[src/rtl/muldiv_sequencer.sv]
// Iterative multiply/divide unit owning HI/LO. Sequences MULT/MULTU/DIV/DIVU
// one bit per cycle (IDLE -> RUN -> FIX -> IDLE) and stalls the front end
// while a result is pending.
module muldiv_sequencer #(
  parameter int WIDTH = 32
) (
  input  logic             clock,
  input  logic             reset,
  input  logic             start,
  input  logic [1:0]       op,
  input  logic [WIDTH-1:0] rs_val,
  input  logic [WIDTH-1:0] rt_val,
  input  logic             hilo_read,
  output logic             busy,
  output logic             stall,
  output logic             done,
  output logic [WIDTH-1:0] hi,
  output logic [WIDTH-1:0] lo
);

  localparam int CW = $clog2(WIDTH + 1);

  typedef enum logic [1:0] {IDLE, RUN, FIX} state_t;

  state_t             state, next_state;
  logic               is_div, neg_res, neg_rem, div_zero;
  logic [WIDTH-1:0]   opa;      // multiplicand / divisor magnitude
  logic [WIDTH-1:0]   quo;      // dividend shifting out, quotient shifting in
  logic [2*WIDTH-1:0] acc;      // product accumulator, multiplier in low half
  logic [WIDTH:0]     rem;      // partial remainder
  logic [CW-1:0]      cnt;

  // Two's-complement negation under a condition, word and double-word forms.
  function automatic logic [WIDTH-1:0] cond_neg(input logic neg, input logic [WIDTH-1:0] v);
    return neg ? (~v + 1'b1) : v;
  endfunction

  function automatic logic [2*WIDTH-1:0] cond_neg_wide(input logic neg, input logic [2*WIDTH-1:0] v);
    return neg ? (~v + 1'b1) : v;
  endfunction

  logic             signed_op, rs_neg, rt_neg;
  logic [WIDTH-1:0] rs_mag, rt_mag;
  logic [WIDTH:0]   mul_sum;
  logic [WIDTH+1:0] div_diff;
  logic             div_ok;

  // Operand magnitudes and one iteration step of each algorithm.
  always_comb begin
    signed_op = ~op[0];
    rs_neg    = signed_op & rs_val[WIDTH-1];
    rt_neg    = signed_op & rt_val[WIDTH-1];
    rs_mag    = cond_neg(rs_neg, rs_val);
    rt_mag    = cond_neg(rt_neg, rt_val);
    mul_sum   = {1'b0, acc[2*WIDTH-1:WIDTH]} + (acc[0] ? {1'b0, opa} : {(WIDTH+1){1'b0}});
    // rem never exceeds the divisor, so its top bit stays clear and the
    // extra leading bit of the difference acts as the borrow.
    div_diff  = {rem, quo[WIDTH-1]} - {2'b00, opa};
    div_ok    = ~div_diff[WIDTH+1];
  end

  // State register.
  always_ff @(posedge clock or negedge reset) begin
    if (!reset) state <= IDLE;
    else        state <= next_state;
  end

  // Next-state logic: RUN lasts exactly WIDTH cycles (counter WIDTH down to 1).
  always_comb begin
    next_state = state;
    unique case (state)
      IDLE:    if (start) next_state = RUN;
      RUN:     if (cnt == CW'(1)) next_state = FIX;
      FIX:     next_state = IDLE;
      default: next_state = IDLE;
    endcase
  end

  assign busy  = (state != IDLE);
  assign stall = busy & (hilo_read | start);

  // Operand capture, iteration, and sign-corrected HI/LO write at the end of FIX.
  always_ff @(posedge clock or negedge reset) begin
    if (!reset) begin
      is_div   <= 1'b0;
      neg_res  <= 1'b0;
      neg_rem  <= 1'b0;
      div_zero <= 1'b0;
      opa      <= '0;
      quo      <= '0;
      acc      <= '0;
      rem      <= '0;
      cnt      <= '0;
      done     <= 1'b0;
      hi       <= '0;
      lo       <= '0;
    end else begin
      done <= (state == FIX);
      unique case (state)
        IDLE: if (start) begin
          is_div   <= op[1];
          neg_res  <= rs_neg ^ rt_neg;
          neg_rem  <= rs_neg;
          div_zero <= op[1] & (rt_val == '0);
          cnt      <= CW'(WIDTH);
          rem      <= '0;
          if (op[1]) begin
            opa <= rt_mag;
            quo <= rs_mag;
            acc <= '0;
          end else begin
            opa <= rs_mag;
            quo <= '0;
            acc <= {{WIDTH{1'b0}}, rt_mag};
          end
        end
        RUN: begin
          cnt <= cnt - CW'(1);
          if (is_div) begin
            rem <= div_ok ? div_diff[WIDTH:0] : {rem[WIDTH-1:0], quo[WIDTH-1]};
            quo <= {quo[WIDTH-2:0], div_ok};
          end else begin
            acc <= {mul_sum, acc[WIDTH-1:1]};
          end
        end
        FIX: begin
          if (is_div) begin
            // A zero divisor leaves the dividend in rem, so the remainder
            // rule alone restores the raw rs value; only LO is forced.
            hi <= cond_neg(neg_rem, rem[WIDTH-1:0]);
            lo <= div_zero ? {WIDTH{1'b1}} : cond_neg(neg_res, quo);
          end else begin
            {hi, lo} <= cond_neg_wide(neg_res, acc);
          end
        end
        default: ;
      endcase
    end
  end

endmodule

[config.mk]
export PLATFORM = ihp-sg13g2
export DESIGN_NAME = muldiv_sequencer
export DESIGN_NICKNAME = d
export VERILOG_FILES = /design/src/rtl/muldiv_sequencer.sv
export SDC_FILE = /design/constraint.sdc
export NUM_CORES = 1
export LEC_CHECK = 0
export BUFFER_PORTS_ARGS = -buffer_cell sg13g2_buf_2
export CORE_MARGIN = 35
export CORE_UTILIZATION = 40
export CTS_CLUSTER_SIZE = 8
export DETAILED_ROUTE_END_ITERATION = 7
export MAX_ROUTING_LAYER = Metal4
export PLACE_DENSITY = 0.59
export SETUP_SLACK_MARGIN = 0.2
export SKIP_CTS_REPAIR_TIMING = 1
export SYNTH_ARGS = -nofsm -noshare
export SYNTH_HDL_FRONTEND = slang
export SYNTH_SLANG_ARGS = --single-unit
[constraint.sdc]
create_clock -name clock -period 4.1 [get_ports clock]
set_input_delay 0.82 -clock clock [delete_from_list [all_inputs] [get_ports clock]]
set_output_delay 0.82 -clock clock [all_outputs]
set_load 0.05 [all_outputs]
* Word level (Yosys, flattened, before mapping)
Index checks and enable logic that the tools add are counted.
Word-level totals: register bits after elaboration 238, bits of input ports 70, output and inout bits 67, word-level logic and storage cells 77
Cells by class: add/sub/neg operators 8, equality and inequality tests 7, muxes and demuxes 27, bitwise logic cells 13, reduce and logical (&&, ||, !) cells 9
Operators with widths (number):
- $mux W32 | 13
- $mux W64 | 3
- $add A32 B1 Y32 const B | 4
- $not A32 Y32 | 4
- $pmux W64 S2 | 1
- $mux W33 | 3
- $pmux W33 S2 | 1
- $add A64 B1 Y64 const B | 1
- $not A64 Y64 | 1
- $pmux W32 S2 | 1
- $sub A34 B32 Y34 | 1
- $add A32 B32 Y33 | 1
- $logic_not A32 Y1 | 1
- $pmux W6 S2 | 1
- $ne A2 B2 Y1 const B | 4
- $eq A6 B1 Y1 const B | 1
- $mux W6 | 1
- $reduce_and A2 Y1 | 3
- $reduce_and A3 Y1 | 2
- $sub A6 B1 Y6 const B | 1
- $and A1 B1 Y1 | 4
- $mux W2 | 2
- $pmux W2 S2 | 1
- $reduce_bool A2 Y1 | 2
- 6 further kinds | 7

* Depth between registers and ports, before layout
Gate-level depths: netlist of the first run.
word-level depth 6, gate-level depth with buffers 19, depth with buffers taken out 12

* Least setup slack after synthesis of the first run
OpenSTA, ideal clock, no wires.
path type input to register, from input rt_val[0], to register opa[30], setup time 0.122 ns, arrival 2.567 ns, setup slack 1.411 ns, cell stages on the path 14, cell sequence buf_2 -> or4_1 -> buf_1 -> nor4_1 -> nand2b_2 -> or4_1 -> buf_2 -> nor2_1 -> nand3b_1 -> nor3_1 -> a21oi_1 -> xor2_1 -> mux2_1 -> mux2_1
Between the ends: cells in the longest elaborated chain, start to end 4
Ends and longest elaborated chain:
- start, declared | line 12 | input logic [WIDTH-1:0] rt_val,
- $not A32 Y32 | line 35 | return neg ? (~v + 1'b1) : v;
- $add A32 B1 Y32 | line 35
- $mux W32 | line 35
- $mux W32 | line 107 | if (op[1]) begin
- end signal, assigned | line 108 | opa <= rt_mag;
- end signal, assigned | line 112 | opa <= rs_mag;
- end, declared | line 27 | logic [WIDTH-1:0] opa;
Every way passes these cells. A chain may end at the register's enable or synchronous reset.

* Final worst setup path of the first run
from register acc[0], to register hi[30]
Between the ends: cells in the longest elaborated chain, start to end 4
Ends and longest elaborated chain:
- start, declared | line 29 | logic [2*WIDTH-1:0] acc;
- start signal, assigned | line 114 | acc <= {{WIDTH{1'b0}}, rt_mag};
- start signal, assigned | line 123 | acc <= {mul_sum, acc[WIDTH-1:1]};
- $not A64 Y64 | line 39 | return neg ? (~v + 1'b1) : v;
- $add A64 B1 Y64 | line 39
- $mux W64 | line 39
- $mux W32 | line 127 | if (is_div) begin
- end signal, assigned | line 130 | hi <= cond_neg(neg_rem, rem[WIDTH-1:0]);
- end signal, assigned | line 133 | {hi, lo} <= cond_neg_wide(neg_res, acc);
- end, declared | line 17 | output logic [WIDTH-1:0] hi,
Every way passes these cells.

==> reports/qor.csv, run 1 <==
stage,metric,value,unit
outcome,status,"finished, final reports clean",
synthesis,syn_inst,2584,
cells_and_area,final_cell_mix,"o21ai_1 (295), nand2_1 (240), buf_1 (239)",
cts,clock_latency,270,ps
worst_setup_path,cp_max_fo,8,
sta,fmax,322.5,MHz
power_and_ir_drop,clkPwrFrac,39.8,%
worst_setup_path,endpoint_kind,register,
die,die_h,362.6,um
power_and_ir_drop,powerDensity,154.7,nW/um2
synthesis,synth_seq_cells,238,
power_and_ir_drop,combPwrFrac,4.6,%
power_and_ir_drop,seqPwrFrac,55.6,%
die,rows,76,
worst_setup_path,arrival,3250,ps
global_routing,antenna_found_initial,0,
worst_setup_path,start_kind,register,
worst_setup_path,critPathSlowestCell,nand4_1,
sta,drv_slew,0,
die,pin_count,137,
worst_setup_path,max_stage_delay,480,ps
synthesis,synth_area_leader_cell,dfrbpq_1,
detailed_routing,vias,18230,
die,tap_cells,0,
detailed_routing,wl_metal2,44230,um
sta,min_period_over_period,75.63,%
synthesis,yosys.area.top_type_share,34.04,%
cells_and_area,area_growth,5.721,%
synthesis,synth-seq-area-share,34.04,%
placement,place_inst,2602,
detailed_routing,wl_metal3,41520,um
sta,drv_fanout,0,
sta,period_needed,3101,ps
cts,clk_pin_slew,30,ps
worst_setup_path,crit_required,4240,ps
sta,worst_slew_pin_slew,568.2,ps
cts,cts_max_level,3,
cells_and_area,nets,2713,
cells_and_area,layout-drive-gt1-share,7.224,%
worst_setup_path,cp_top_family,simple AND/OR/NAND/NOR gates,
synthesis,syn_area,34250,um2
global_routing,grt_pass1_vias,17892,
detailed_routing,drc,0,
cells_and_area,post-route-util,43.12,%
power_and_ir_drop,p_leak,3157,nW
placement,port_buffers,136,
detailed_routing,route.metal4.wl,4125,um
placement,gp_congestion,0.6943,
cts,clock_sinks,238,
sta,tns,0,ps
sta,rsz0062_at_grt,false,
synthesis,synth.avg_cell_area,13.26,um2
cells_and_area,mostFrequentLayoutCell,o21ai_1,
power_and_ir_drop,p_sw_share,17.05,%
sta,setup_viol,0,
worst_setup_path,cp_cell_sequence,"nor4_2, nand4_1, nor4_2, nand4_1, or4_1, or4_1, or3_1, nor3_2, nor2_2, xnor2_1, o21ai_1, mux2_1",
sta,timing_hold_violations_final,0,
global_routing,grt_pass1_wl,132100,um
die,chipWidth,362.6,um
cells_and_area,nFillCells,5257,
sta,relSlewSlack,77.34,%
synthesis,yosysUniqueCellTypes,33,
placement,hpwl,74020,um
synthesis,yosys_most_used_dff,dfrbpq_1,
detailed_routing,routed_via_density,6.895,
worst_setup_path,cp_num_buf_inv,0,
die,start_util,40.79,%
cts,cts_tree,built,
cts,cts_buffer_depth,3,
sta,skew,6.806,ps
global_routing,grt_use_total,11.80,%
cts,numCtsBuffers,39,
global_routing,grt_max_degree,9,
synthesis,synthesis.nets,2654,
cts,cts_root_buffer,buf_16,
power_and_ir_drop,max-vdd-ir-drop,13.46,mV
synthesis,netlist_top_cells_area,"dfrbpq_1 (34%), xnor2_1 (7.9%), o21ai_1 (7.8%)",
detailed_routing,routedWlPerCell,33.99,um
detailed_routing,postRouteAntennaNets,0,
worst_setup_path,criticalPathCategory,register to register,
detailed_routing,drt-initial-drc-count,1182,
min_path,hp-class,register to register,
die,coreArea,83980,um2
die,dieArea,131500,um2
detailed_routing,dr.pass1.iters,5,
global_routing,grt_overflow,0,
run,drv_cap,0,
synthesis,ys_warn_count,1,
detailed_routing,wirelength,89870,um
cells_and_area,n_antenna_cell,0,
power_and_ir_drop,intPower,0.004644,W
sta,holdWs,277.4,ps
cells_and_area,fin_cells,2644,
power_and_ir_drop,power_switching,0.0009551,W
## cells in the mapped netlist, types with 2 or more instances
cell type    n
a221oi_1    53
dfrbpq_1   238
buf_8        5
and2_1      32
nor2_1     222
nor2b_1     53
buf_4       17
nand3_1     58
a22oi_1    108
buf_2       45
nor4_2       6
inv_1      120
or2_1       41
mux2_1      34
nor3_1      54
o21ai_1    295
nand2_1    240
nand4_1     19
a21o_1      47
and4_1       2
nor3_2       3
xor2_1      99
xnor2_1    186
or3_1       21
nand3b_1    12
and3_1      12
nor4_1      23
buf_1      291
nand2b_1    40
nor2_2       2
a21oi_1    191
or4_1       14
## through the flow
stage	worst slack (ps)	cell area, um2	total power [W]
5_1_grt	711.1	36210	0.005718
4_1_cts	976.8	36210	0.005603
3_5_place_dp	981.9	34350	0.003394
6_report	999.2	36210	0.005602
3_3_place_gp	1070	34350	0.003392
2_1_floorplan	1411	34250	0.003267
## final timing paths
kind	startpoint	cells past startpoint	end	slack [ps]
min	hi[16]	2	hi[16]	280
min in group asynchronous	reset	2	cnt[2]	1020
min reg2reg	hi[16]	2	hi[16]	280
max reg2reg	acc[0]	12	hi[30]	1000
max	acc[0]	12	hi[30]	1000
max in group asynchronous	reset	5	opa[12]	2260
## cells by family (layout without fill, tap and decap cells)
group	Yosys count	count (layout)	share of synthesized area (%)
muxes	34	34	1.801
AOI/OAI and AO/OA	694	694	20.28
buffers and inverters	478	538	10.33
xor gates and xnor gates	285	285	12.08
and+or+nand+nor	855	855	21.47
DFF	238	238	34.04
## registers in the layout, indices dropped and copies added (netlist names), 2 cells and up
name   count
state      2
cnt        6
acc       64
lo        32
opa       32
rem       33
hi        32
quo       32
## layout make-up
class                   instances  area (um2)  share of cell area, %
multi-input cells            1868       19060                  52.62
inverters                     120       653.2                  1.804
clock buffers                  41        1860                  5.136
clock inverters                 1       7.258                0.02004
flip-flops and latches        238       11660                  32.20
repair buffers                376        2977                  8.222
## worst min-delay path, stage by stage (launching register included)
cell and delay, ps:
dfrbpq_1 170, nand2_1 40, o21ai_1 40
## layer usage
layer	share of wire (%)	vias up	global-route usage, %
Metal5	0	-	-
Metal4	4.6	0	0.1833
Metal3	46	608	14.26
Metal2	49	8688	20.36
Metal1	-	8934	-
## power by group through the flow
stage                     logic (W)  clock network (W)  registers (W)
after floorplan            0.000142                  0        0.00312
after global placement     0.000255                  0        0.00314
after detailed placement   0.000257                  0        0.00314
after CTS                  0.000258            0.00223        0.00311
after global routing       0.000280            0.00232        0.00311
final                      0.000260            0.00223        0.00311
No activity file was read; power rests on OpenSTA's default activity.
==> run 2, diff against run 1 <==
--- a/config.mk
+++ b/config.mk
@@ -5,13 +5,14 @@
 export SDC_FILE = /design/constraint.sdc
 export NUM_CORES = 1
 export LEC_CHECK = 0
+export ABC_AREA = 1
 export BUFFER_PORTS_ARGS = -buffer_cell sg13g2_buf_2
 export CORE_MARGIN = 35
 export CORE_UTILIZATION = 40
 export CTS_CLUSTER_SIZE = 8
 export DETAILED_ROUTE_END_ITERATION = 7
 export MAX_ROUTING_LAYER = Metal4
-export PLACE_DENSITY = 0.59
+export PLACE_DENSITY = 0.61
 export SETUP_SLACK_MARGIN = 0.2
 export SKIP_CTS_REPAIR_TIMING = 1
 export SYNTH_ARGS = -nofsm -noshare
==> constraint.sdc (replaced) <==
create_clock -name clock -period 2.8 [get_ports clock]
set_input_delay 0.56 -clock clock [delete_from_list [all_inputs] [get_ports clock]]
set_output_delay 0.56 -clock clock [all_outputs]
set_load 0.05 [all_outputs]
==> reports/qor.csv, run 2 <==
stage,metric,value,unit
sta,tns,-32430,ps
min_path,whs_endpoint,hi[21],
detailed_routing,vias,19627,
worst_setup_path,crit_required,2930,ps
global_routing,grt_pass1_vias,18509,
synthesis,synth_commonest_cells,"nand2_1 (353), inv_1 (332), o21ai_1 (270), a21oi_1 (261), dfrbpq_1 (238)",
min_path,min_path_cells,2,
placement,port_buffers,136,
synthesis,synth-seq-area-share,37.08,%
cells_and_area,n_antenna_cell,0,
worst_setup_path,reg2regPathDepth,43,
outcome,status,finished with violations,
sta,rsz0062_at_grt,true,
worst_setup_path,critPathSlowestCell,dfrbpq_2,
cells_and_area,final_cell_mix,"buf_1 (622), inv_1 (308), o21ai_1 (270)",
worst_setup_path,cp_common_cell,buf_1,
cells_and_area,area_growth,26.08,%
die,coreArea,77350,um2
cells_and_area,layout-drive-gt1-share,15.32,%
cts,numCtsBuffers,39,
worst_setup_path,rr_startpoint,acc[0],
cells_and_area,fin_area,39650,um2
power_and_ir_drop,p_leak,2554,nW
synthesis,syn_inst,2574,
cells_and_area,nets,3307,
synthesis,synthesis.nets,2644,
synthesis,yosys.area.top_type_share,37.08,%
die,chipWidth,350.4,um
global_routing,grt_use_total,12.05,%
sta,timing_hold_violations_final,0,
detailed_routing,routedWlPerCell,27.18,um
worst_setup_path,max_stage_delay,190,ps
cells_and_area,largest_registers,"acc x64, rem x33",
sta,skew,6.597,ps
die,dieArea,122800,um2
min_path,hp-class,register to register,
synthesis,yosys_most_used_dff,dfrbpq_1,
worst_setup_path,cp_max_fo,3,
detailed_routing,wirelength,88010,um
detailed_routing,route.metal4.wl,5145,um
sta,fin_ws,-792.2,ps
cells_and_area,mostFrequentLayoutCell,buf_1,
synthesis,yosysMostFrequentCell,nand2_1,
cells_and_area,nFillCells,4658,
cts,cts_max_level,3,
die,pin_count,137,
outcome,failed_checks,negative setup slack,
cts,clock_sinks,238,
global_routing,grt_max_degree,9,
worst_setup_path,criticalPathCategory,register to register,
power_and_ir_drop,max-vdd-ir-drop,12.70,mV
die,die_h,350.4,um
worst_setup_path,arrival,3720,ps
worst_setup_path,start_kind,register,
power_and_ir_drop,powerDensity,536.8,nW/um2
power_and_ir_drop,totalPowerFinal,0.02128,W
detailed_routing,postRouteAntennaNets,0,
detailed_routing,routed_via_density,6.061,
sta,holdWs,292.4,ps
sta,drv_slew,0,
placement,post-place-ws,-693.7,ps
cts,clock_latency,270,ps
detailed_routing,drc,0,
run,drv_cap,0,
sta,setup_viol,106,
cells_and_area,largest_register,acc,
detailed_routing,wl_metal2,43090,um
synthesis,netlist_top_cells_area,"dfrbpq_1 (37%), nand2_1 (8.1%), o21ai_1 (7.8%)",
cts,clk_pin_slew,30,ps
sta,period_needed,3592,ps
worst_setup_path,endpoint_kind,register,
sta,fmax,278.4,MHz
cells_and_area,largest_reg_flops,64,
detailed_routing,wl_metal3,39780,um
global_routing,antenna_found_initial,0,
sta,min_period_over_period,128.3,%
global_routing,grt_overflow,0,
cts,cts_buffer_depth,3,
die,rows,73,
global_routing,grt_pass1_wl,126500,um
worst_setup_path,rrSetupSlack,-790,ps
synthesis,syn_area,31450,um2
synthesis,synth_seq_cells,238,
worst_setup_path,reg2reg_to,lo[3],
sta,drv_fanout,0,
placement,placed_area,35400,um2
detailed_routing,dr.pass1.iters,5,
synthesis,ys_warn_count,1,
cts,cts_root_buffer,buf_16,
detailed_routing,drt-initial-drc-count,1127,
cts,cts_tree,built,
synthesis,synth_area_leader_cell,dfrbpq_1,
min_path,min_from,hi[21],
placement,hpwl,69000,um
die,tap_cells,0,
sta,relSlewSlack,78.71,%
sta,worst_slew_pin_slew,533.8,ps
die,start_util,40.66,%
placement,gp_congestion,0.6768,
synthesis,yosysUniqueCellTypes,33,
synthesis,synth.avg_cell_area,12.22,um2
[run 2: cell count changes after synthesis, sizes merged, moves of 53 or more]
cell / change
inv: +214
buf: -150
nand3: +139
nand2: +122
xnor2: -109
xor2: -79
a21oi: +72
nand3b: +54
a221oi: -53
[run 2: layout make-up]
class	instances	area, um2	share of cell area (%)
Clock buffer	41	1860	4.690
Clock inverter	1	7.258	0.01830
Inverter	334	1909	4.814
Multi-Input combinational cell	1794	17160	43.27
Sequential cell	238	11660	29.42
Timing Repair Buffer	830	7053	17.79
[run 2: kinds of logic after synthesis]
kind of cell           Yosys count  share of synthesized area (%)
AND/OR/NAND/NOR               1030                          27.48
AO/OA/AOI/OAI                  667                          20.09
buffers and inverters          542                          10.87
flip-flops                     238                          37.08
XOR/XNOR                        97                          4.477
[run 2: worst max-delay path: cells and delay by family, from the launching register on]
kind | cells | cell delay, ps
compound gates | 2 | 140
buf+inv | 37 | 2800
simple gates | 4 | 330
flops | 1 | 190
[run 2: how the worst max path moves through the flow]
stage,slack (ps),endpoint,from,depth (start not counted)
floorplan,-540,hi[28],acc[0],34
global placement,-640,acc[31],rt_val[1],32
detailed placement,-690,acc[31],rt_val[1],32
CTS,-650,hi[22],acc[0],34
global route,-980,lo[3],acc[0],43
finish,-790,lo[3],acc[0],43
[run 2: per-stage QoR]
step | utilization, % | std cells
5_1_grt | 51.26 | 3238
2_1_floorplan | - | 2574
6_report | 51.26 | 3238
3_5_place_dp | 45.76 | 3034
3_3_place_gp | 45.76 | 3034
4_1_cts | 48.17 | 3076
[run 2: report_power, final]
part | switching (W) | internal, W | total, W
sequential | 0.000836 | 0.00676 | 0.00760
combinational | 0.00630 | 0.00414 | 0.0104
clock | 0.00112 | 0.00213 | 0.00325
[run 2: layer usage]
layer,GRT usage (%),part of all wire (%)
Metal4,0.4220,5.8
Metal3,14.68,45
Metal2,20.40,49
Metal5,-,0
==> run 3, diff against run 2 <==
--- a/config.mk
+++ b/config.mk
@@ -12,7 +12,7 @@
 export CTS_CLUSTER_SIZE = 8
 export DETAILED_ROUTE_END_ITERATION = 7
 export MAX_ROUTING_LAYER = Metal4
-export PLACE_DENSITY = 0.61
+export PLACE_DENSITY = 0.59
 export SETUP_SLACK_MARGIN = 0.2
 export SKIP_CTS_REPAIR_TIMING = 1
 export SYNTH_ARGS = -nofsm -noshare
==> constraint.sdc (replaced) <==
create_clock -name clock -period 3.9 [get_ports clock]
set_input_delay 0.78 -clock clock [delete_from_list [all_inputs] [get_ports clock]]
set_output_delay 0.78 -clock clock [all_outputs]
set_load 0.05 [all_outputs]
==> reports/qor.csv, run 3 (synthesis results as in run 2) <==
stage,metric,value,unit
power_and_ir_drop,clkPwrFrac,16.8,%
sta,worst_slew_pin_slew,555.2,ps
global_routing,antenna_found_initial,0,
cts,cts_buffer_depth,3,
detailed_routing,drt-initial-drc-count,1069,
sta,tns,0,ps
cts,numCtsBuffers,39,
power_and_ir_drop,seqPwrFrac,39.8,%
die,rows,73,
sta,setup_viol,0,
sta,fin_ws,311.9,ps
detailed_routing,vias,18141,
cells_and_area,layout-drive-gt1-share,10.44,%
sta,timing_hold_violations_final,0,
sta,relSlewSlack,77.86,%
worst_setup_path,crit_start,acc[0],
power_and_ir_drop,power_switching,0.005385,W
cells_and_area,final_cell_mix,"nand2_1 (340), inv_1 (325), buf_1 (324)",
global_routing,grt_overflow,0,
detailed_routing,routedWlPerCell,28.22,um
detailed_routing,routed_via_density,6.271,
worst_setup_path,max_stage_delay,190,ps
cts,cts_root_buffer,buf_16,
power_and_ir_drop,powerDensity,387.5,nW/um2
cts,cts_tree,built,
cells_and_area,nFillCells,4864,
detailed_routing,route.metal4.wl,4368,um
placement,port_buffers,136,
power_and_ir_drop,p_leak,2735,nW
placement,post-place-ws,-36.94,ps
min_path,min_from,lo[6],
detailed_routing,wirelength,81630,um
detailed_routing,dr.pass1.iters,5,
global_routing,grt_pass1_wl,120200,um
run,drv_cap,0,
sta,fmax,278.7,MHz
die,chipWidth,350.4,um
power_and_ir_drop,max-vdd-ir-drop,17.33,mV
cts,cts_max_level,3,
sta,skew,6.960,ps
power_and_ir_drop,p_sw_share,38.75,%
placement,hpwl,65310,um
sta,drv_fanout,0,
die,start_util,40.66,%
min_path,hp-class,register to register,
cells_and_area,largest_register,acc,
cts,clock_sinks,238,
worst_setup_path,critPathSlowestCell,dfrbpq_2,
cts,clock_latency,270,ps
power_and_ir_drop,combPwrFrac,43.4,%
worst_setup_path,start_kind,register,
detailed_routing,wl_metal2,39810,um
cells_and_area,area_growth,14.02,%
cells_and_area,n_antenna_cell,0,
global_routing,grt_max_degree,9,
die,dieArea,122800,um2
detailed_routing,highest_layer,Metal4,
detailed_routing,wl_metal3,37450,um
cells_and_area,mostFrequentLayoutCell,nand2_1,
global_routing,grt_pass1_vias,17463,
cells_and_area,largest_registers,"acc x64, rem x33",
sta,drv_slew,0,
cells_and_area,largest_reg_flops,64,
outcome,status,"finished, final reports clean",
worst_setup_path,cp_common_cell,buf_1,
power_and_ir_drop,intPower,0.008510,W
worst_setup_path,arrival,3720,ps
sta,min_period_over_period,92.00,%
detailed_routing,postRouteAntennaNets,0,
sta,rsz0062_at_grt,true,
global_routing,grt_use_total,11.47,%
worst_setup_path,crit_required,4030,ps
cts,clk_pin_slew,30,ps
worst_setup_path,cp_max_fo,3,
sta,period_needed,3588,ps
die,tap_cells,0,
die,pin_count,137,
placement,place_inst,2750,
cells_and_area,nets,2962,
sta,holdWs,289.6,ps
detailed_routing,drc,0,
die,coreArea,77350,um2
cells_and_area,fin_cells,2893,
cells_and_area,fin_area,35860,um2
die,die_h,350.4,um
worst_setup_path,criticalPathCategory,register to register,
placement,placed_area,32930,um2
worst_setup_path,rr_startpoint,acc[0],
placement,gp_congestion,0.6423,
worst_setup_path,endpoint_kind,register,
## run 3: path summary, 6_finish.rpt
| kind | depth (start not counted) | endpoint | slack (ps) |
|---|---|---|---|
| min in group asynchronous | 2 | hi[31] | 980 |
| setup reg to reg | 40 | lo[29] | 310 |
| setup / recovery | 40 | lo[29] | 310 |
| hold reg to reg | 2 | lo[6] | 290 |
| hold / removal | 2 | lo[6] | 290 |
| max in group asynchronous | 5 | acc[43] | 2120 |
## run 3: per-layer routing
metal | up-vias | global-route usage (%)
Metal2 | 8262 | 19.58
Metal5 | - | -
Metal3 | 584 | 13.91
Metal4 | 0 | 0.3019
Metal1 | 9295 | -
## run 3: area by class of cell
type | instances | area [um2] | area share [%]
timing repair buffer | 485 | 3886 | 10.84
multi-input combinational | 1794 | 16610 | 46.30
clock buffer | 41 | 1860 | 5.186
sequential | 238 | 11660 | 32.53
inverter | 334 | 1838 | 5.125
clock inverter | 1 | 7.258 | 0.02024
## run 3: critical path, delay by kind of cell, from the launching register on
| family | cells | cell delay, ps |
|---|---|---|
| buffers and inverters | 15 | 1050 |
| AND/OR/NAND/NOR | 21 | 1860 |
| AO/OA/AOI/OAI | 4 | 330 |
| flip-flops | 1 | 190 |
## run 3: metrics by stage
| stage | total power (W) | utilization (%) |
|---|---|---|
| 2_1_floorplan | 0.009785 | - |
| 3_3_place_gp | 0.01126 | 42.58 |
| 3_5_place_dp | 0.01138 | 42.58 |
| 4_1_cts | 0.01374 | 44.99 |
| 5_1_grt | 0.01485 | 46.36 |
| 6_report | 0.01390 | 46.36 |
## run 3: power by group through the flow
stage	Sequential (W)	Combinational (W)	Clock (W)
floorplan	0.00550	0.00429	0
global placement	0.00552	0.00574	0
detailed placement	0.00554	0.00584	0
CTS	0.00552	0.00587	0.00235
global route	0.00564	0.00675	0.00245
finish	0.00553	0.00603	0.00234
